## config.mk

```make
export PLATFORM = ihp-sg13g2
export DESIGN_NAME = lsu_bus_ctrl_flat
export DESIGN_NICKNAME = d
export VERILOG_FILES = /design/src/rtl/lsu_bus_ctrl_if.sv /design/src/rtl/lsu_bus_ctrl.sv /design/src/flat_wrapper.sv
export SDC_FILE = /design/constraint.sdc
export NUM_CORES = 1
export LEC_CHECK = 0
export BUFFER_PORTS_ARGS = -buffer_cell sg13g2_buf_2
export CORE_MARGIN = 20
export CORE_UTILIZATION = 55
export CTS_CLUSTER_DIAMETER = 120
export CTS_CLUSTER_SIZE = 6
export DETAILED_ROUTE_END_ITERATION = 12
export PLACE_DENSITY = 0.87
export RECOVER_POWER = 25
export SKIP_LAST_GASP = 1
export SLEW_MARGIN = 20
export SYNTH_ARGS = -nofsm -noshare
export SYNTH_HDL_FRONTEND = slang
export SYNTH_SLANG_ARGS = --single-unit
```

## constraint.sdc

```tcl
create_clock -name clk -period 2.2 [get_ports clk]
set_input_delay 0.22 -clock clk [delete_from_list [all_inputs] [get_ports clk]]
set_output_delay 0.22 -clock clk [all_outputs]
set_load 0.1 [all_outputs]
```

## src/rtl/lsu_bus_ctrl_if.sv

```systemverilog
// Data-bus side of the load/store unit: request/grant handshake plus the read-return channel.
interface lsu_bus_ctrl_if;
  logic        bus_req;
  logic        bus_gnt;
  logic [31:0] bus_addr;
  logic        bus_we;
  logic [3:0]  bus_be;
  logic [31:0] bus_wdata;
  logic        bus_rvalid;
  logic [31:0] bus_rdata;

  modport master (
    output bus_req, bus_addr, bus_we, bus_be, bus_wdata,
    input  bus_gnt, bus_rvalid, bus_rdata
  );

  modport slave (
    input  bus_req, bus_addr, bus_we, bus_be, bus_wdata,
    output bus_gnt, bus_rvalid, bus_rdata
  );
endinterface

```

## src/rtl/lsu_bus_ctrl.sv

```systemverilog
// Load/store bus controller: IDLE/REQ/WAIT/DONE sequencing, byte-lane steering, load extension, timeout.
// Define LSU_MISALIGN_TRAP_EN to trap misaligned half/word accesses instead of issuing them aligned.
module lsu_bus_ctrl #(
  parameter int unsigned TIMEOUT_CYCLES = 255
) (
  input  logic           clk,
  input  logic           rst_n,
  input  logic           ls_valid,
  input  logic           ls_we,
  input  logic [1:0]     ls_size,
  input  logic           ls_unsigned,
  input  logic [31:0]    ls_addr,
  input  logic [31:0]    ls_wdata,
  output logic [31:0]    ls_rdata,
  output logic           ls_done,
  output logic           ls_stall,
  output logic           ls_err,
  lsu_bus_ctrl_if.master bus
);
  typedef enum logic [1:0] {IDLE, REQ, WAIT, DONE} state_t;

  localparam logic [15:0] TIMEOUT_LIM = 16'(TIMEOUT_CYCLES);

  state_t      state;
  logic [15:0] cnt;
  logic [1:0]  size_q;
  logic        uns_q;
  logic [1:0]  off_q;
  logic        trap;
  logic        timeout;

  // Byte offset actually used on the bus: halves snap to addr[1], words to lane 0.
  function automatic logic [1:0] lane_off(input logic [1:0] size, input logic [1:0] addr_lo);
    case (size)
      2'b00:   lane_off = addr_lo;
      2'b01:   lane_off = {addr_lo[1], 1'b0};
      default: lane_off = 2'b00;
    endcase
  endfunction

  function automatic logic [3:0] byte_en(input logic [1:0] size, input logic [1:0] off);
    case (size)
      2'b00:   byte_en = 4'b0001 << off;
      2'b01:   byte_en = 4'b0011 << off;
      default: byte_en = 4'b1111;
    endcase
  endfunction

  function automatic logic [31:0] lane_wdata(input logic [1:0] size, input logic [31:0] wd);
    case (size)
      2'b00:   lane_wdata = {4{wd[7:0]}};
      2'b01:   lane_wdata = {2{wd[15:0]}};
      default: lane_wdata = wd;
    endcase
  endfunction

  function automatic logic [31:0] load_ext(input logic [1:0] size, input logic uns,
                                           input logic [1:0] off, input logic [31:0] raw);
    logic        [31:0] sh;
    logic signed [7:0]  b;
    logic signed [15:0] h;
    sh = raw >> {off, 3'b000};
    b  = sh[7:0];
    h  = sh[15:0];
    case (size)
      2'b00:   load_ext = uns ? {24'd0, sh[7:0]}  : 32'(b);
      2'b01:   load_ext = uns ? {16'd0, sh[15:0]} : 32'(h);
      default: load_ext = sh;
    endcase
  endfunction

`ifdef LSU_MISALIGN_TRAP_EN
  assign trap = ((ls_size == 2'b01) && ls_addr[0]) || (ls_size[1] && (ls_addr[1:0] != 2'b00));
`else
  assign trap = 1'b0;
`endif

  assign timeout  = (cnt + 16'd1) == TIMEOUT_LIM;
  assign ls_stall = ls_valid & ~ls_done;

  always_ff @(posedge clk or negedge rst_n) begin
    if (!rst_n) begin
      state         <= IDLE;
      cnt           <= 16'd0;
      size_q        <= 2'b00;
      uns_q         <= 1'b0;
      off_q         <= 2'b00;
      ls_done       <= 1'b0;
      ls_err        <= 1'b0;
      ls_rdata      <= 32'd0;
      bus.bus_req   <= 1'b0;
      bus.bus_we    <= 1'b0;
      bus.bus_be    <= 4'b0000;
      bus.bus_addr  <= 32'd0;
      bus.bus_wdata <= 32'd0;
    end else begin
      ls_done  <= 1'b0;
      ls_err   <= 1'b0;
      ls_rdata <= 32'd0;
      case (state)
        IDLE: begin
          cnt <= 16'd0;
          if (ls_valid) begin
            if (trap) begin
              state   <= DONE;
              ls_done <= 1'b1;
              ls_err  <= 1'b1;
            end else begin
              state         <= REQ;
              bus.bus_req   <= 1'b1;
              bus.bus_addr  <= {ls_addr[31:2], 2'b00};
              bus.bus_we    <= ls_we;
              bus.bus_be    <= byte_en(ls_size, lane_off(ls_size, ls_addr[1:0]));
              bus.bus_wdata <= lane_wdata(ls_size, ls_wdata);
              size_q        <= ls_size;
              uns_q         <= ls_unsigned;
              off_q         <= lane_off(ls_size, ls_addr[1:0]);
            end
          end
        end
        // Grant wins over a coincident timeout.
        REQ: begin
          if (bus.bus_gnt) begin
            bus.bus_req <= 1'b0;
            cnt         <= 16'd0;
            if (bus.bus_we) begin
              state   <= DONE;
              ls_done <= 1'b1;
            end else begin
              state <= WAIT;
            end
          end else if (timeout) begin
            bus.bus_req <= 1'b0;
            cnt         <= 16'd0;
            state       <= DONE;
            ls_done     <= 1'b1;
            ls_err      <= 1'b1;
          end else begin
            cnt <= cnt + 16'd1;
          end
        end
        WAIT: begin
          if (bus.bus_rvalid) begin
            cnt      <= 16'd0;
            state    <= DONE;
            ls_done  <= 1'b1;
            ls_rdata <= load_ext(size_q, uns_q, off_q, bus.bus_rdata);
          end else if (timeout) begin
            cnt     <= 16'd0;
            state   <= DONE;
            ls_done <= 1'b1;
            ls_err  <= 1'b1;
          end else begin
            cnt <= cnt + 16'd1;
          end
        end
        DONE: begin
          cnt   <= 16'd0;
          state <= IDLE;
        end
        default: begin
          cnt   <= 16'd0;
          state <= IDLE;
        end
      endcase
    end
  end
endmodule

```

## src/flat_wrapper.sv

```systemverilog
// flat-port wrapper written by rule: the top's interface ports become plain ports
module lsu_bus_ctrl_flat 
#(
  parameter int unsigned TIMEOUT_CYCLES = 255
)
  (clk, rst_n, ls_valid, ls_we, ls_size, ls_unsigned, ls_addr, ls_wdata, ls_rdata, ls_done, ls_stall, ls_err, bus_bus_req, bus_bus_addr, bus_bus_we, bus_bus_be, bus_bus_wdata, bus_bus_gnt, bus_bus_rvalid, bus_bus_rdata);
  lsu_bus_ctrl_if bus_i ();
  input  logic clk;
  input  logic rst_n;
  input  logic ls_valid;
  input  logic ls_we;
  input  logic [1:0] ls_size;
  input  logic ls_unsigned;
  input  logic [31:0] ls_addr;
  input  logic [31:0] ls_wdata;
  output logic [31:0] ls_rdata;
  output logic ls_done;
  output logic ls_stall;
  output logic ls_err;
  output wire logic [$bits(bus_i.bus_req)-1:0] bus_bus_req;
  output wire logic [$bits(bus_i.bus_addr)-1:0] bus_bus_addr;
  output wire logic [$bits(bus_i.bus_we)-1:0] bus_bus_we;
  output wire logic [$bits(bus_i.bus_be)-1:0] bus_bus_be;
  output wire logic [$bits(bus_i.bus_wdata)-1:0] bus_bus_wdata;
  input wire logic [$bits(bus_i.bus_gnt)-1:0] bus_bus_gnt;
  input wire logic [$bits(bus_i.bus_rvalid)-1:0] bus_bus_rvalid;
  input wire logic [$bits(bus_i.bus_rdata)-1:0] bus_bus_rdata;
  assign bus_bus_req = bus_i.bus_req;
  assign bus_bus_addr = bus_i.bus_addr;
  assign bus_bus_we = bus_i.bus_we;
  assign bus_bus_be = bus_i.bus_be;
  assign bus_bus_wdata = bus_i.bus_wdata;
  assign bus_i.bus_gnt = bus_bus_gnt;
  assign bus_i.bus_rvalid = bus_bus_rvalid;
  assign bus_i.bus_rdata = bus_bus_rdata;
  lsu_bus_ctrl #(.TIMEOUT_CYCLES(TIMEOUT_CYCLES)) u_core (.clk(clk), .rst_n(rst_n), .ls_valid(ls_valid), .ls_we(ls_we), .ls_size(ls_size), .ls_unsigned(ls_unsigned), .ls_addr(ls_addr), .ls_wdata(ls_wdata), .ls_rdata(ls_rdata), .ls_done(ls_done), .ls_stall(ls_stall), .ls_err(ls_err), .bus(bus_i));
endmodule
```

## ihp-sg13g2_excerpts/config.mk

```make
# Excerpt of ihp-sg13g2/config.mk
# A value set with ?= is a default, which the design's own settings replace.
export DONT_USE_CELLS += \
sg13g2_lgcp_1 \
sg13g2_sighold \
sg13g2_slgcp_1 \
sg13g2_dfrbp_2
export IO_PLACER_V ?= Metal2
export IO_PLACER_H ?= Metal3
export MIN_ROUTING_LAYER    ?= Metal2
export MAX_ROUTING_LAYER    ?= Metal5
```

## ihp-sg13g2_excerpts/tech.lef

```lef
# Excerpt of ihp-sg13g2/lef/sg13g2_tech.lef
LAYER Metal1
  TYPE ROUTING ;
  DIRECTION HORIZONTAL ;
  PITCH 0.42 ;
  WIDTH 0.16 ;
END Metal1
LAYER Metal2
  TYPE ROUTING ;
  DIRECTION VERTICAL ;
  PITCH 0.48 ;
  WIDTH 0.20 ;
END Metal2
LAYER Metal3
  TYPE ROUTING ;
  DIRECTION HORIZONTAL ;
  PITCH 0.42 ;
  WIDTH 0.20 ;
END Metal3
LAYER Metal4
  TYPE ROUTING ;
  DIRECTION VERTICAL ;
  PITCH 0.48 ;
  WIDTH 0.20 ;
END Metal4
LAYER Metal5
  TYPE ROUTING ;
  DIRECTION HORIZONTAL ;
  PITCH 0.42 ;
  WIDTH 0.20 ;
END Metal5
# Excerpt of ihp-sg13g2/lef/sg13g2_stdcell.lef
SITE CoreSite
  CLASS CORE ;
  SIZE 0.48 BY 3.78 ;
END CoreSite
```

## ihp-sg13g2_excerpts/setRC.tcl

```tcl
# Excerpt of ihp-sg13g2/setRC.tcl
# kohm/um and pF/um, for estimates until the routed wires are extracted.
set_layer_rc -layer Metal2 -resistance 2.53519E-03 -capacitance 1.69121E-04
set_layer_rc -layer Metal3 -resistance 1.54329E-03 -capacitance 1.82832E-04
set_layer_rc -layer Metal4 -resistance 6.31424E-04 -capacitance 1.66454E-04
set_layer_rc -layer Metal5 -resistance 6.84051E-04 -capacitance 8.57431E-05
set_wire_rc -signal -resistance 2.07259E-03 -capacitance 1.73072E-04
set_wire_rc -clock -resistance 2.48603E-03 -capacitance 1.44812E-04
```

## ihp-sg13g2_excerpts/cells.lib

```liberty
/* Excerpt of the cell library that the flow read, with its values unchanged. Cells: for some kinds
   of gate, the type with the most total area after synthesis (run 1). It also covers part of the
   worst setup path after synthesis (run 1). Delay tables are given for some arcs of that path. The
   other tables are samples, cut to their first index points. Everything else is left out. */
/* ihp-sg13g2/lib/sg13g2_stdcell_typ_1p20V_25C.lib */
library (sg13g2_stdcell_typ_1p20V_25C) {
  delay_model : table_lookup;
  capacitive_load_unit (1,pf);
  leakage_power_unit : "1pW";
  time_unit : "1ns";
  voltage_unit : "1V";
  nom_temperature : 25;
  nom_voltage : 1.2;
  operating_conditions (sg13g2_stdcell_typ_1p20V_25C) {
    process : 1;
    temperature : 25;
    voltage : 1.2;
  }
  power_lut_template (POWER_7x7ds1) {
    variable_1 : input_transition_time;
    variable_2 : total_output_net_capacitance;
  }
  lu_table_template (TIMING_DELAY_7x7ds1) {
    variable_1 : input_net_transition;
    variable_2 : total_output_net_capacitance;
  }
  power_lut_template (passive_POWER_7x1ds1) {
    variable_1 : input_transition_time;
  }
  cell (sg13g2_a21oi_1) {
    area : 9.072;
    cell_leakage_power : 114.477;
    pin (Y) {
      direction : "output";
      function : "!((A1*A2)+B1)";
    }
    pin (A1) {
      direction : "input";
      capacitance : 0.00301392;
      rise_capacitance : 0.00298592;
      fall_capacitance : 0.00304192;
    }
    pin (A2) {
      direction : "input";
      capacitance : 0.00304949;
      rise_capacitance : 0.00309582;
      fall_capacitance : 0.00300316;
    }
    pin (B1) {
      direction : "input";
      capacitance : 0.00287829;
      rise_capacitance : 0.0029488;
      fall_capacitance : 0.00280779;
    }
  }
  cell (sg13g2_dfrbpq_1) {
    area : 48.9888;
    cell_leakage_power : 510.516;
    pin (Q) {
      direction : "output";
      function : "IQ";
      timing () {
        related_pin : "CLK";
        timing_sense : non_unate;
        timing_type : rising_edge;
        cell_fall (TIMING_DELAY_7x7ds1) {
          index_1 ("0.0186, 0.0966, 0.174, 0.3294, 0.6408, 1.263, 2.5074");
          index_2 ("0.001, 0.0234, 0.039, 0.0648, 0.108, 0.18, 0.3");
          values ( \
            "0.154285, 0.209118, 0.243731, 0.300859, 0.396453, 0.555453, 0.820278", \
            "0.191894, 0.246853, 0.281603, 0.338701, 0.434144, 0.593605, 0.857955", \
            "0.217177, 0.272107, 0.306819, 0.363899, 0.459339, 0.618299, 0.883161", \
            "0.253708, 0.308658, 0.343414, 0.400468, 0.495945, 0.654813, 0.919667", \
            "0.304544, 0.359502, 0.394272, 0.451322, 0.546755, 0.705678, 0.97054", \
            "0.373717, 0.428682, 0.463415, 0.520528, 0.615938, 0.774976, 1.03977", \
            "0.460282, 0.51517, 0.549932, 0.607023, 0.702482, 0.861511, 1.12629" \
          );
        }
      }
    }
    pin (CLK) {
      direction : "input";
      capacitance : 0.00276968;
      rise_capacitance : 0.00296935;
      fall_capacitance : 0.00253673;
      internal_power () {
        rise_power (passive_POWER_7x1ds1) {
          index_1 ("0.0186, 0.0966");
          values ( \
            "0.0110468, 0.0106605" \
          );
        }
      }
    }
    pin (D) {
      direction : "input";
      capacitance : 0.00141962;
      rise_capacitance : 0.00140953;
      fall_capacitance : 0.00142972;
    }
    pin (RESET_B) {
      direction : "input";
      capacitance : 0.00508666;
      rise_capacitance : 0.00509659;
      fall_capacitance : 0.00507838;
    }
    ff (IQ,IQN) {
      clear : "RESET_B'";
      clocked_on : "CLK";
      next_state : "D";
    }
  }
  cell (sg13g2_mux2_1) {
    area : 18.144;
    cell_leakage_power : 246.339;
    pin (X) {
      direction : "output";
      function : "(!S*A0)+(S*A1)";
      internal_power () {
        related_pin : "S";
        rise_power (POWER_7x7ds1) {
          index_1 ("0.0186, 0.0966");
          index_2 ("0.001, 0.0234");
          values ( \
            "0.00907677, 0.00945737", \
            "0.00898543, 0.00934673" \
          );
        }
      }
    }
    pin (A0) {
      direction : "input";
      capacitance : 0.00278055;
      rise_capacitance : 0.00282301;
      fall_capacitance : 0.00273808;
    }
    pin (A1) {
      direction : "input";
      capacitance : 0.00288461;
      rise_capacitance : 0.0029269;
      fall_capacitance : 0.00284232;
    }
    pin (S) {
      direction : "input";
      capacitance : 0.00505031;
      rise_capacitance : 0.00509659;
      fall_capacitance : 0.00500403;
    }
  }
  cell (sg13g2_nand2_1) {
    area : 7.2576;
    cell_leakage_power : 81.2456;
    pin (Y) {
      direction : "output";
      function : "!(A*B)";
    }
    pin (A) {
      direction : "input";
      capacitance : 0.00288593;
      rise_capacitance : 0.00292764;
      fall_capacitance : 0.00284422;
    }
    pin (B) {
      direction : "input";
      capacitance : 0.00297812;
      rise_capacitance : 0.00309603;
      fall_capacitance : 0.0028602;
    }
  }
  cell (sg13g2_nor2b_1) {
    area : 9.072;
    pin (Y) {
      direction : "output";
      function : "!(A+!B_N)";
      timing () {
        related_pin : "A";
        timing_sense : negative_unate;
        timing_type : combinational;
        cell_rise (TIMING_DELAY_7x7ds1) {
          index_1 ("0.0186, 0.0966, 0.174, 0.3294, 0.6408, 1.263, 2.5074");
          index_2 ("0.001, 0.0234, 0.039, 0.0648, 0.108, 0.18, 0.3");
          values ( \
            "0.035322, 0.168088, 0.258256, 0.406608, 0.655046, 1.06863, 1.75833", \
            "0.0582541, 0.20336, 0.293643, 0.442558, 0.691437, 1.1055, 1.79641", \
            "0.0706163, 0.236802, 0.328509, 0.477004, 0.725775, 1.13966, 1.83025", \
            "0.0874777, 0.29499, 0.396034, 0.549591, 0.798989, 1.21307, 1.90281", \
            "0.110197, 0.382883, 0.507566, 0.682776, 0.945476, 1.363, 2.05223", \
            "0.139934, 0.503086, 0.664438, 0.88547, 1.19399, 1.64713, 2.34657", \
            "0.178388, 0.659803, 0.878622, 1.17002, 1.56731, 2.11396, 2.89765" \
          );
        }
      }
    }
    pin (A) {
      direction : "input";
      capacitance : 0.00292348;
      rise_capacitance : 0.00299738;
      fall_capacitance : 0.00284958;
    }
    pin (B_N) {
      direction : "input";
      capacitance : 0.00226593;
      rise_capacitance : 0.00229613;
      fall_capacitance : 0.00223574;
    }
  }
}
```

After elaboration in Yosys (flattened, before gate mapping):

Cells that the tools add are included.

* bitwise operators: 2
* reduce and logical (&&, ||, !) cells: 7
* muxes and demuxes: 32
* add/sub/neg operators: 1
* eq/ne operators: 8
* shifts and indexed selects: 3

Operators with widths (number)
* $mux W32: 4
* $pmux W32 S2: 2
* $mux W16: 3
* $pmux W16 S3: 1
* $shr A32 B5 Y32: 1
* $add A16 B1 Y16 const B: 1
* $eq A16 B8 Y1 const B: 1
* $mux W2: 6
* $mux W1: 10
* $pmux W2 S4: 1
* $pmux W4 S2: 1
* $eq A2 B1 Y1 const B: 3
* $logic_not A2 Y1: 3
* $pmux W1 S2: 3
* $eq A2 B2 Y1 const B: 2
* $pmux W2 S2: 1
* $shl A1 B2 Y4 const A: 1
* $shl A2 B2 Y4 const A: 1
* $ne A3 B2 Y1 const B: 1
* $reduce_and A3 Y1: 1
* $ne A2 B2 Y1 const B: 1
* $reduce_and A2 Y1: 1
* $reduce_bool A2 Y1: 1
* $reduce_or A2 Y1: 1
* 2 further kinds: 2

* output and inout bits: 105
* logic and storage cells: 66
* input port bits: 105
* flip-flop bits (word level): 125

Depth between registers and ports, before layout:

Gate-level depths: netlist (run 1).

* depth after elaboration: 6
* gate-level depth with buffers: 8
* gate-level depth less buffers: 5

Least setup slack after synthesis (run 1):

Ideal clock, no wire load.

* kind: register to output
* start: register u_core.ls_done
* end: output ls_stall
* arrival time: 1.122 ns
* path slack: 0.858 ns
* stages on the path, launching flop included: 2
* path through: dfrbpq_1 -> nor2b_1

* word-level cells in the longest chain between the ends: 2

Ends and longest elaborated chain
* from (decl): line lsu_bus_ctrl.sv:15 `output logic ls_done,`
* from (signal assigned): line lsu_bus_ctrl.sv:88 `ls_done <= 1'b0;`
* from (signal assigned): line lsu_bus_ctrl.sv:97 `ls_done <= 1'b0;`
* from (signal assigned): line lsu_bus_ctrl.sv:106 `ls_done <= 1'b1;`
* $not A1 Y1: line lsu_bus_ctrl.sv:79 `assign ls_stall = ls_valid & ~ls_done;`
* $and A1 B1 Y1: line lsu_bus_ctrl.sv:79
* to (decl): line flat_wrapper.sv:18 `output logic ls_stall;`

No other way between the ends.

Worst setup path in the final report (run 1):

* start: register u_core.cnt[0]
* end: register u_core.cnt[2]

* word-level cells in the longest chain between the ends: 5
* elaborated cells between the ends (all ways): 6
* classes of those cells: add/sub: 1; eq/ne: 1; mux: 4

Ends and longest elaborated chain
* from (decl): line lsu_bus_ctrl.sv:25 `logic [15:0] cnt;`
* from (signal assigned): line lsu_bus_ctrl.sv:139 `cnt <= cnt + 16'd1;`
* from (signal assigned): line lsu_bus_ctrl.sv:154 `cnt <= cnt + 16'd1;`
* $add A16 B1 Y16 *: line lsu_bus_ctrl.sv:78, lsu_bus_ctrl.sv:139, lsu_bus_ctrl.sv:154
* $eq A16 B8 Y1: line lsu_bus_ctrl.sv:78 `assign timeout = (cnt + 16'd1) == TIMEOUT_LIM;`
* $mux W16 *: line lsu_bus_ctrl.sv:132, lsu_bus_ctrl.sv:148
* $mux W16, on equally long branches: line lsu_bus_ctrl.sv:123, lsu_bus_ctrl.sv:143
* $pmux W16 S3 *: line lsu_bus_ctrl.sv:100 `case (state)`

Every way passes the cells marked *; elsewhere a longest branch is shown, timed or not.
A chain may end at the register's enable or synchronous reset.

The excerpt's cells in the synthesized netlist (run 1):

Instances and area
* dfrbpq_1: number 125, total area 6123.6 um^2
* mux2_1: number 63, total area 1143.1 um^2
* a21oi_1: number 56, total area 508.0 um^2
* nand2_1: number 62, total area 450.0 um^2
* nor2b_1: number 22, total area 199.6 um^2
* other types (31): number 217, total area 2080.8 um^2
* all cells: number 545, total area 10505.1 um^2

Worst setup path after synthesis (run 1), arc by arc:

Ideal clock, no wire load.

* kind: register to output
* launch clock arrival: 0.0000 ns

Arcs
* dfrbpq_1: timing arc CLK -> Q, edge in and out rise -> fall, slew at the input 0.0000 ns, fanout 2, load 0.1028 pF, arc delay 0.3761 ns
* nor2b_1: timing arc A -> Y, edge in and out fall -> rise, slew at the input 0.3158 ns, fanout 1, load 0.1000 pF, arc delay 0.7464 ns

* arrival time: 1.1225 ns
* data required time: 1.9800 ns
* path slack: 0.8575 ns

==> impl_results.md, run 1 <==
* Starting Density at 57.64%
* Hold crit path type: in2reg
* Root buf cell: buf_4
* Area grow syn2layout at 33.61%
* CORE AREA at 18230 um2
* Most common cell after layout, fill and taps aside: buf_2
* HP Start: ls_addr[0]
* Required @ worst endpoint at 2.47 ns
* N_taps at 0
* First-pass GRT wire length at roughly 38 mm
* Clock sink count at 125
* Hold depth at 3
* Vias in the first global route at 5243
* CP peak stage delay at 0.30 ns
* RSZ-0062 raised after global routing: false
* Post-DP Area at 12530 um2
* Final worst-path cycle share at a little over 70%
* Critical Path AT at 1.87 ns
* Reg2reg path depth at 6
* Yosys cell types at 36
* Worst Path Buf+Inv at 1
* Final slew viol count at 0
* Total global routing overflow at 0
* Synth Register Bits at 125
* Row cnt at 35
* Nets at roughly 970
* Initial drt markers at 313
* Max-fanout violation count at 1
* Highest-count cells in the layout ignoring fill and taps: 207 x buf_2, 125 x dfrbpq_1, 67 x buf_1
* Die area at roughly 32000 um2
* Rel. slew slack at 84.33%
* Buffer depth of the longest clock path at 3
* Final setup viols at 0
* Status: complete, but fails checks
* Critical-path top delay cell: nor4_2
* Wirelength per Cell at 30.14 um
* Clock-pin transition on the worst setup and hold timing paths at 0.04 ns
* Final Skew at 0.01171 ns
* Syn Std Cell Area at 10510 um2
* R2r setup slk at 0.60 ns
* Final wirelength at roughly 26 mm
* Max Cap Viol at 0
* Final instance area at 14040 um2
* CTS tree: done
* Pin count of the biggest net entering global routing at 17
* Sequential-to-total area share from yosys stat at around three fifths
* Setup TNS at 0 ns
* Share of layout cells above drive strength 1 at 30.23%
* Worst Setup SP: u_core.cnt[0]$_DFF_PN0_
* Pwr/cell area at 747.9 nW/um2
* Largest delay share family, worst path: simple AND/OR/NAND/NOR gates
* Worst R2R End: u_core.cnt[2]$_DFF_PN0_
* Failing checks: max-fanout violations
* Final Critical Period at 1.601 ns
* WHS Endpoint: u_core.off_q[0]$_DFFE_PN0P_
* Peak supply drop at 0.01134 V
* Worst-Margin Slew at 0.3928 ns
* CP Capture Type: flop
* CTS buffer count at 49
* ANT cells at 0
* Port buffer count at 207
* Detailed placement HPWL at between 15 and 20 mm
* Routability congestion estimate at around 0.6
* Synth warnings at 1
* Initial antenna violation count at 0
* Die H at 178.2 um
* Filler cells at between 600 and 700
* H-Tree Depth at 5
* Crit path cell chain: nand4_1 > nor4_2 > mux2_2 > and2_2 > buf_1 > nor3_1
* DR DRC count at 0
* Boundary pin count at 210
* Clk Latency, worst-skew pair at 0.42 ns
* CP Class: reg2reg
* DR vias at 5179
* Worst Path Max Fanout at 8
* Synth Instances at 545
* DIE WIDTH at approximately 180 um
* Detailed-route vias per instance at roughly 6
* Static leakage at approximately 380 nW
* Reg2reg start: u_core.cnt[0]$_DFF_PN0_
* GR Util All Layers at 10.70%
* Pre-antenna DRT Iters at 4
* DRT antenna net count at 0
* Startpoint types: flop
* Syn avg cell area at 19.28 um2
* Fin. Hold Viols at 0
* Highest Clock Rate at 624.8 MHz
==> what timing repair did <==
item                                   CTS  global route
setup endpoints to repair                0             0
gates resized for setup                  0             0
endpoints found under the hold margin   33             6
setup buffers                            0             0
hold buffers                            33             6
==> synth_stat cells <==
cell / instances / area, um2
a21oi_2: 1 / 14.52
and2_1: 11 / 99.79
dfrbpq_1: 125 / 6124
mux2_2: 1 / 19.96
mux4_1: 1 / 38.10
buf_8: 2 / 47.17
nor4_1: 1 / 10.89
nor3_1: 17 / 154.2
nor2b_2: 1 / 12.70
and4_1: 1 / 14.52
nand2b_1: 18 / 163.3
inv_1: 7 / 38.10
buf_1: 31 / 225.0
and3_1: 1 / 12.70
o21ai_1: 47 / 426.4
a221oi_1: 1 / 14.52
or2_1: 1 / 9.072
xor2_1: 9 / 130.6
nand4_1: 4 / 43.55
nor2_1: 25 / 181.4
mux2_1: 63 / 1143
a21oi_1: 56 / 508.0
nand2_1: 62 / 450.0
buf_4: 1 / 14.52
tielo: 1 / 7.258
a22oi_1: 8 / 86.79
xnor2_1: 4 / 58.06
or4_2: 1 / 16.33
and2_2: 1 / 10.89
nand3_1: 6 / 54.43
nand3b_1: 3 / 38.10
buf_2: 7 / 63.50
or3_2: 1 / 14.52
nor2b_1: 22 / 199.6
a21o_1: 3 / 38.10
nor4_2: 1 / 21.77
==> tightest hold or removal path, stage by stage <==
cell and delay (ns):
buf_2 0.08, nand3_1 0.05, o21ai_1 0.04
==> flip-flops by register name (all words and copies together), names as in the netlist <==
signal	count
u_core.bus.bus_we	1
u_core.ls_rdata	32
u_core.state	2
u_core.bus.bus_wdata	32
u_core.uns_q	1
u_core.cnt	16
u_core.ls_done	1
u_core.bus.bus_addr	30
u_core.size_q	2
u_core.off_q	2
u_core.bus.bus_req	1
u_core.ls_err	1
u_core.bus.bus_be	4
==> cell families (layout without fill, tap and decap cells) <==
kind of cell / Yosys count / count (layout) / share of synthesized area [%]
flip-flops: 125 / 125 / 58.29
AO/OA/AOI/OAI: 116 / 116 / 10.36
multiplexers: 65 / 65 / 11.43
XOR/XNOR: 13 / 13 / 1.796
other: 1 / 2 / 0.06909
AND/OR/NAND/NOR: 177 / 177 / 14.35
buffers and inverters: 48 / 372 / 3.696
==> worst max path at each step <==
stage                                   end  slack (ns)  cells after the start
detailed placement  u_core.cnt[3]$_DFF_PN0_        0.67                      6
finish              u_core.cnt[2]$_DFF_PN0_        0.60                      6
floorplan                          ls_stall        0.86                      1
global placement    u_core.cnt[3]$_DFF_PN0_        0.75                      6
global route        u_core.cnt[6]$_DFF_PN0_        0.51                      6
CTS                 u_core.cnt[2]$_DFF_PN0_        0.63                      6
==> metal layers <==
layer	up-vias	GRT usage [%]	wire, um
Metal5	-	0	0
Metal2	2395	27.48	13860
Metal4	0	0.3588	933
Metal3	165	16.30	11430
Metal1	2619	-	-
==> area by class of cell <==
class	count	area [um2]	area share, %
Multi-Input combinational cell	371	3986	28.40
Timing Repair Buffer	313	3001	21.38
Tie cell	2	14.52	0.1034
Clock inverter	3	16.33	0.1163
Sequential cell	125	6124	43.63
Clock buffer	49	856.4	6.101
Inverter	7	38.10	0.2715
==> through the flow <==
stage	total power, mW	instances	hold WS (ns)	utilization, %	setup slack (ns)
finish	10.50	870	0.008508	77.01	0.5994
global placement	8.593	779	0.2732	68.75	0.7488
floorplan	7.738	546	0.2906	-	0.8575
detailed placement	8.686	779	0.2774	68.75	0.6675
global route	10.85	870	0.001331	77.01	0.5052
CTS	10.46	864	0.00006517	76.50	0.6298
==> power by group <==
group          internal (mW)  total, mW  switching [mW]
clock network           1.08       1.76           0.674
registers               4.10       4.41           0.306
logic                   1.12       4.34            3.22
total                   6.30       10.5            4.20
Note: power is estimated with default switching activity, not from simulation.
==> inputs of run 2 (changes only) <==
ABC_AREA = 1   (was default)
CORE_UTILIZATION = 46   (was 55)
PLACE_DENSITY = 0.78   (was 0.87)
clock period = 1.3 ns   (was 2.2 ns; I/O delays follow)
==> impl_results.md, run 2 <==
* Status: complete, but fails checks
* Failing checks: max-fanout violations, negative setup slack
* Final slew viol count at 0 (unchanged)
* Pwr/cell area at 1327 nW/um2 (+77%)
* Critical Path AT at 1.93 ns (+0.06 ns)
* Clock-pin transition on the worst setup and hold timing paths at 0.02 ns (-0.02 ns)
* DR DRC count at 0 (unchanged)
* Combinational Power Share at 38.2% (-3.1 points)
* Final worst-path cycle share at 129.9% (+57 points)
* Detailed placement HPWL at 20.53 mm (+6.2%)
* Detailed-route vias per instance at 5.907 (-0.77%)
* Power Internal at 12.57 mW (+100%)
* Syn Std Cell Area at 10270 um2 (-2.2%)
* Final Skew at 0.006082 ns (-0.005628 ns)
* DIE WIDTH at 189.5 um (+6.3%)
* Vias in the first global route at 5866 (+12%)
* Top-count cell post-synth: dfrbpq_1
* Total global routing overflow at 0 (unchanged)
* CP Capture Type: flop
* DRT antenna net count at 0 (unchanged)
* Static leakage at 528.5 nW (+37%)
* Sequential-to-total area share from yosys stat at 59.60% (+1.3 points)
* Mux share of post-synthesis cell area at 8.124% (-3.3 points)
* Fin. Hold Viols at 0 (unchanged)
* CTS buffer count at 49 (unchanged)
* CP Class: reg2reg
* Die area at 35890 um2 (+13%)
* Post-synth top cells: 125 x dfrbpq_1, 65 x inv_1, 64 x a21oi_1
* Psw at 7.851 mW (+87%)
* Metal4 routed WL at 1.380 mm (+48%)
* Final Critical Period at 1.689 ns (+0.08860 ns)
* Most common cell after layout, fill and taps aside: buf_2
* Hold crit path type: in2reg
* Clk Latency, worst-skew pair at 0.37 ns (-0.05 ns)
* Required @ worst endpoint at 1.54 ns (-0.93 ns)
* DRT Metal2 WL at 15.81 mm (+14%)
* Starting Density at 47.92% (-9.7 points)
* Root buf cell: buf_8
* Filler cells at 893 (+28%)
* Wirelength per Cell at 30.22 um (+0.27%)
* Pin count of the biggest net entering global routing at 17 (unchanged)
* Share of the synthesized area in compound gates (AO/OA/AOI/OAI) at 12.44% (+2.1 points)
* GR Util All Layers at 10.79% (+0.083 points)
* Pre-CTS setup slack at -0.3644 ns (-1.032 ns)
* Clock sink count at 125 (unchanged)
* Top Registers: u_core.bus.bus_wdata x32, u_core.ls_rdata x32, u_core.bus.bus_addr x30
* H-Tree Depth at 5 (unchanged)
* Routability congestion estimate at 0.6077 (+0.96%)
* Syn avg cell area at 18.32 um2 (-5.0%)
* Max-fanout violation count at 1 (unchanged)
* Initial antenna violation count at 0 (unchanged)
* DR vias at 5718 (+10%)
* Wire length on Metal3 at 12.06 mm (+5.5%)
* Worst-Margin Slew at 0.2435 ns (-0.1493 ns)
* GR Util Metal2 at 28.42% (+0.93 points)
* Top FF cell, synth: dfrbpq_1
* Final wirelength at 29.25 mm (+12%)
* Rel. slew slack at 90.29% (+6.0 points)
* Clk network pwr share at 25.0% (+8.3 points)
* Hold depth at 3 (unchanged)
* Row cnt at 38 (+8.6%)
* Synth Instances at 561 (+2.9%)
* Simple-Gate Fraction of Synth Area at 13.05% (-1.3 points)
* CORE AREA at 21440 um2 (+18%)
* N_taps at 0 (unchanged)
* Sequential power share at 36.7% (-5.3 points)
* GRT Metal3 Usage at 15.67% (-0.63 points)
* GR Util Metal4 at 0.6073% (+0.25 points)
* Max Cap Viol at 0 (unchanged)
* Ranking of synthesized cells by area: dfrbpq_1 60%, mux2_1 8.1%, a21oi_1 5.7%
* Peak supply drop at 0.01951 V (+72%)
* Multi-input gate area at 3582 um2 (-10%)
* Port buffer count at 207 (unchanged)
* Final setup viols at 16 (+16)
* Switch share at 38.45% (-1.6 points)
* Yosys cell types at 25 (-31%)
* Top-area cell type share of the netlist area at 59.60% (+1.3 points)
* Boundary pin count at 210 (unchanged)
* XOR/XNOR share of the synthesized area at 1.130% (-0.67 points)
* Highest-count cells in the layout ignoring fill and taps: 217 x buf_2, 123 x dfrbpq_1, 98 x buf_1
* Nets at 1071 (+10%)
* Area grow syn2layout at 49.69%
* ANT cells at 0 (unchanged)
* Die H at 189.5 um (+6.3%)
* Final Core Density at 71.73% (-5.3 points)
* First-pass GRT wire length at 43.68 mm (+14%)
* Highest Clock Rate at 592.0 MHz (-5.2%)
* Reg2reg path depth at 14 (+8)
* Startpoint types: flop
* Largest family of logic cells by synthesized area: simple AND/OR/NAND/NOR gates
* Buffer depth of the longest clock path at 3 (unchanged)
* RSZ-0062 raised after global routing: true
* FF/Latch Area at 6127 um2 (about the same)
* CTS tree: done
* Initial drt markers at 392 (+25%)
* GRT Max-Usage Layer: Metal2
* Share of layout cells above drive strength 1 at 31.30% (+1.1 points)
* Worst Path Max Fanout at 8 (unchanged)
* Setup WS post-layout at -0.3892 ns (-0.9886 ns)
* Pre-antenna DRT Iters at 4 (unchanged)
* Cell taking the most area after synthesis: dfrbpq_1
* Synth warnings at 1 (unchanged)
* Synth Register Bits at 125 (unchanged)
==> run 2: changes by cell type after synthesis, moves of 8 or more <==
cell	change
inv_1	+58
nor2b_1	-18
mux2_1	-17
a22oi_1	+14
nand2_1	-12
and2_1	-11
nand2_2	+9
a21oi_1	+8
nor3_1	-8
==> run 2: critical path, cell delays in order (launching register included) <==
cell and delay (ns):
dfrbpq_2 0.18, nand2_2 0.07, nor3_2 0.12, nand3_1 0.15, nor3_2 0.11, nand4_1 0.11
buf_4 0.11, nor3_2 0.12, xor2_1 0.17, nor2_2 0.07, nand2_2 0.05, buf_8 0.08
nand2b_2 0.05, buf_8 0.10, nor3_2 0.07
==> run 2: path summary, 6_finish.rpt <==
path,slack [ns],start,to
max,-0.39,u_core.cnt[0]$_DFF_PN0_,u_core.cnt[7]$_DFF_PN0_
min,0.02,bus_bus_rdata[14],u_core.ls_rdata[6]$_DFF_PN0_
max reg2reg,-0.39,u_core.cnt[0]$_DFF_PN0_,u_core.cnt[7]$_DFF_PN0_
min reg2reg,0.29,u_core.bus.bus_req$_DFFE_PN0P_,u_core.bus.bus_req$_DFFE_PN0P_
max in group asynchronous,0.64,rst_n,u_core.ls_rdata[11]$_DFF_PN0_
min in group asynchronous,0.33,rst_n,u_core.bus.bus_addr[16]$_DFFE_PN0P_
==> run 2: what timing repair did <==
item / 4_1_cts / 5_1_grt
pin swaps: 13 / 8
endpoints found under the hold margin: 63 / 0
resized for setup: 2 / 6
gates cloned: 0 / 0
hold buffers: 61 / 0
endpoints found under the setup margin: 16 / 72
setup buffers: 8 / 3
==> run 2: routing by layer <==
metal	vias up	share of wire (%)
Metal1	2792	-
Metal2	2693	54
Metal4	0	4.7
Metal5	-	0
Metal3	233	41
==> run 2: power groups by stage <==
stage	Combinational [mW]	Sequential [mW]	Clock, mW
CTS	7.70	7.46	5.14
global route	8.15	7.58	5.34
finish	7.81	7.49	5.11
global placement	7.44	7.44	0
floorplan	1.87	11.3	0
detailed placement	7.55	7.46	0
==> run 2: cells by family (layout without fill, tap and decap cells) <==
logic type	after synthesis	in the layout
multiplexers	46	46
XOR/XNOR	8	8
flip-flops	125	125
other	1	2
AO/OA/AOI/OAI	135	135
buffers and inverters	93	499
AND/OR/NAND/NOR	153	153
==> run 2: metrics by stage <==
step / hold WS [ns] / setup TNS (ns) / cell area [um2] / power, mW / std cells
after floorplan: 0.2270 / -2.979 / 10290 / 13.20 / 562
after global placement: 0.2774 / -3.216 / 12750 / 14.88 / 845
after detailed placement: 0.2795 / -4.585 / 12750 / 15.01 / 845
after CTS: 0.0006292 / -4.556 / 15340 / 20.29 / 966
after global routing: 0.003518 / -9.006 / 15380 / 21.07 / 968
final: 0.01732 / -5.115 / 15380 / 20.42 / 968
==> run 2: area by class of cell <==
class                   count  area share [%]
inverters                  65           2.312
clock buffers              50           9.827
flip-flops and latches    125           39.84
multi-input cells         342           23.29
tie cells                   2         0.09437
clock inverters             3          0.1062
repair buffers            381           24.54
==> inputs of run 3 (changes only) <==
--- a/config.mk
+++ b/config.mk
@@ -13,5 +13,5 @@
 export CTS_CLUSTER_SIZE = 6
 export DETAILED_ROUTE_END_ITERATION = 12
-export PLACE_DENSITY = 0.78
+export PLACE_DENSITY = 0.88
 export RECOVER_POWER = 25
 export SKIP_LAST_GASP = 1
==> constraint.sdc (replaced) <==
create_clock -name clk -period 1.3 [get_ports clk]
set_input_delay 0.13 -clock clk [delete_from_list [all_inputs] [get_ports clk]]
set_output_delay 0.13 -clock clk [all_outputs]
set_load 0.01 [all_outputs]
==> impl_results.md, run 3 (synthesis gave the netlist of run 2 again) <==
* Highest-count cells in the layout ignoring fill and taps: 220 x buf_2, 122 x dfrbpq_1, 116 x buf_1
* Starting Density at 47.92% (unchanged)
* Max-fanout violation count at 1 (unchanged)
* Final worst-path cycle share at 136.9% (+6.9 points)
* Pwr/cell area at 1075 nW/um2 (-19%)
* Buffer depth of the longest clock path at 3 (unchanged)
* H-Tree Depth at 5 (unchanged)
* Tot Pwr at 16.73 mW (-18%)
* Row cnt at 38 (unchanged)
* Root buf cell: buf_8
* First-pass GRT wire length at 43.54 mm (-0.31%)
* Fin. Hold Viols at 0 (unchanged)
* Status: complete, but fails checks
* Detailed placement HPWL at 19.50 mm (-5.0%)
* Wirelength per Cell at 29.72 um (-1.7%)
* Routability congestion estimate at 0.5995 (-1.3%)
* Port buffer count at 207 (unchanged)
* CP Class: reg2reg
* Initial antenna violation count at 0 (unchanged)
* Clk network pwr share at 30.7% (+5.7 points)
* Die H at 189.5 um (unchanged)
* Die area at 35890 um2 (unchanged)
* Final wirelength at 29.33 mm (+0.27%)
* DP Cell Count at 851 (+0.71%)
* GR Util All Layers at 10.68% (-0.11 points)
* Max Cap Viol at 0 (unchanged)
* Rel. slew slack at 89.25% (-1.0 points)
* Combinational Power Share at 24.5% (-14 points)
* Final slew viol count at 0 (unchanged)
* Most common cell after layout, fill and taps aside: buf_2
* Detailed-route vias per instance at 5.865 (-0.71%)
* DR DRC count at 0 (unchanged)
* Total global routing overflow at 0 (unchanged)
* RSZ-0062 raised after global routing: true
* CTS buffer count at 49 (unchanged)
* Sequential power share at 44.8% (+8.1 points)
* Area grow syn2layout at 51.47%
* Worst-Margin Slew at 0.2695 ns (+0.02598 ns)
* Peak supply drop at 0.006668 V (-66%)
* Pre-antenna DRT Iters at 5 (+1)
* Psw at 4.160 mW (-47%)
* WHS at 0.01551 ns (-0.001815 ns)
* Failing checks: max-fanout violations, negative setup slack
* Final Core Density at 72.58% (+0.85 points)
* Boundary pin count at 210 (unchanged)
* Initial drt markers at 396 (+1.0%)
* Clock-pin transition on the worst setup and hold timing paths at 0.03 ns (about the same)
* Final instance area at 15560 um2 (+1.2%)
* Setup TNS at -6.783 ns (-1.669 ns)
* GRT Max-Usage Layer: Metal2
* Static leakage at 530.9 nW (+0.45%)
* Reg2reg path depth at 16 (+2)
* GR Util Metal2 at 27.41% (-1.0 points)
* Hold crit path type: in2reg
* N_taps at 0 (unchanged)
* Vias in the first global route at 5829 (-0.63%)
* Hold depth at 3 (unchanged)
* CP Capture Type: flop
* Required @ worst endpoint at 1.53 ns (about the same)
* Clock sink count at 125 (unchanged)
* Highest Clock Rate at 562.0 MHz (-5.1%)
* Worst Path Max Fanout at 8 (unchanged)
* Nets at 1090 (+1.8%)
* Share of layout cells above drive strength 1 at 32.93% (+1.6 points)
* Critical Path AT at 2.01 ns (+0.08 ns)
* Post-DP Area at 12820 um2 (+0.57%)
* Final Skew at 0.005755 ns (-0.0003271 ns)
* ANT cells at 0 (unchanged)
* R2r setup slk at -0.48 ns (-0.09 ns)
* Power Internal at 12.57 mW (about the same)
* Fin cells at 987 (+2.0%)
* Final Critical Period at 1.779 ns (+0.09020 ns)
* CORE AREA at 21440 um2 (unchanged)
* Setup WS post-layout at -0.4794 ns (-0.09020 ns)
* DIE WIDTH at 189.5 um (unchanged)
* Pin count of the biggest net entering global routing at 17 (unchanged)
* CTS tree: done
* Filler cells at 829 (-7.2%)
* GR Util Metal4 at 0.4338% (-0.17 points)
* Pre-CTS setup slack at -0.4512 ns (-0.08676 ns)
* Top Registers: u_core.bus.bus_wdata x32, u_core.ls_rdata x32, u_core.bus.bus_addr x30
* Startpoint types: flop
* Clk Latency, worst-skew pair at 0.36 ns (about the same)
* Switch share at 24.86% (-14 points)
* DR vias at 5789 (+1.2%)
* DRT antenna net count at 0 (unchanged)
* Final setup viols at 18 (+2)
* GRT Metal3 Usage at 16.21% (+0.54 points)
[run 3: what timing repair did]
| action | CTS | global route |
|---|---|---|
| gates cloned | 0 | 0 |
| hold buffers | 57 | 0 |
| pin swaps | 4 | 14 |
| setup buffers | 24 | 11 |
| setup endpoints to repair | 27 | 34 |
| endpoints found under the hold margin | 57 | 0 |
| resized for setup | 2 | 29 |
[run 3: critical path: stages (launching register included)]
cell,delay (ns)
dfrbpq_2,0.19
nand2_2,0.06
buf_2,0.09
nor2_2,0.08
nand3_1,0.17
nor3_2,0.12
nand3_1,0.16
xnor2_1,0.15
nor2_2,0.07
nand2_2,0.06
nor2_2,0.06
nand2_2,0.06
nor2_2,0.10
nand2_2,0.12
nand2b_2,0.06
buf_8,0.09
nor3_2,0.03
[run 3: layer usage]
metal	wire [um]	share of wire (%)	vias up
Metal5	0	0	-
Metal4	1549	5.3	0
Metal3	12550	43	249
Metal2	15230	52	2717
Metal1	-	-	2823
[run 3: cell type report]
cell class | count | area (um2) | share of cell area, %
clock inverter | 3 | 16.33 | 0.1049
tie | 2 | 14.52 | 0.09326
sequential | 125 | 6129 | 39.38
clock buffer | 50 | 1511 | 9.711
inverter | 65 | 357.4 | 2.297
timing repair buffer | 400 | 3896 | 25.03
multi-input combinational | 342 | 3640 | 23.39
[run 3: worst paths after layout]
path	startpoint	endpoint
setup / recovery	u_core.cnt[0]$_DFF_PN0_	u_core.cnt[3]$_DFF_PN0_
setup reg to reg	u_core.cnt[0]$_DFF_PN0_	u_core.cnt[3]$_DFF_PN0_
hold reg to reg	u_core.bus.bus_wdata[26]$_DFFE_PN0P_	u_core.bus.bus_wdata[26]$_DFFE_PN0P_
hold / removal	bus_bus_rdata[8]	u_core.ls_rdata[0]$_DFF_PN0_
min in group asynchronous	rst_n	u_core.ls_rdata[2]$_DFF_PN0_
max in group asynchronous	rst_n	u_core.bus.bus_addr[29]$_DFFE_PN0P_
[run 3: power groups by stage]
stage,sequential [mW],combinational (mW),clock [mW]
after floorplan,7.60,1.83,0
after global placement,7.44,3.70,0
after CTS,7.44,3.95,5.16
after global routing,7.57,4.44,5.36
final,7.50,4.10,5.14
after detailed placement,7.46,3.78,0
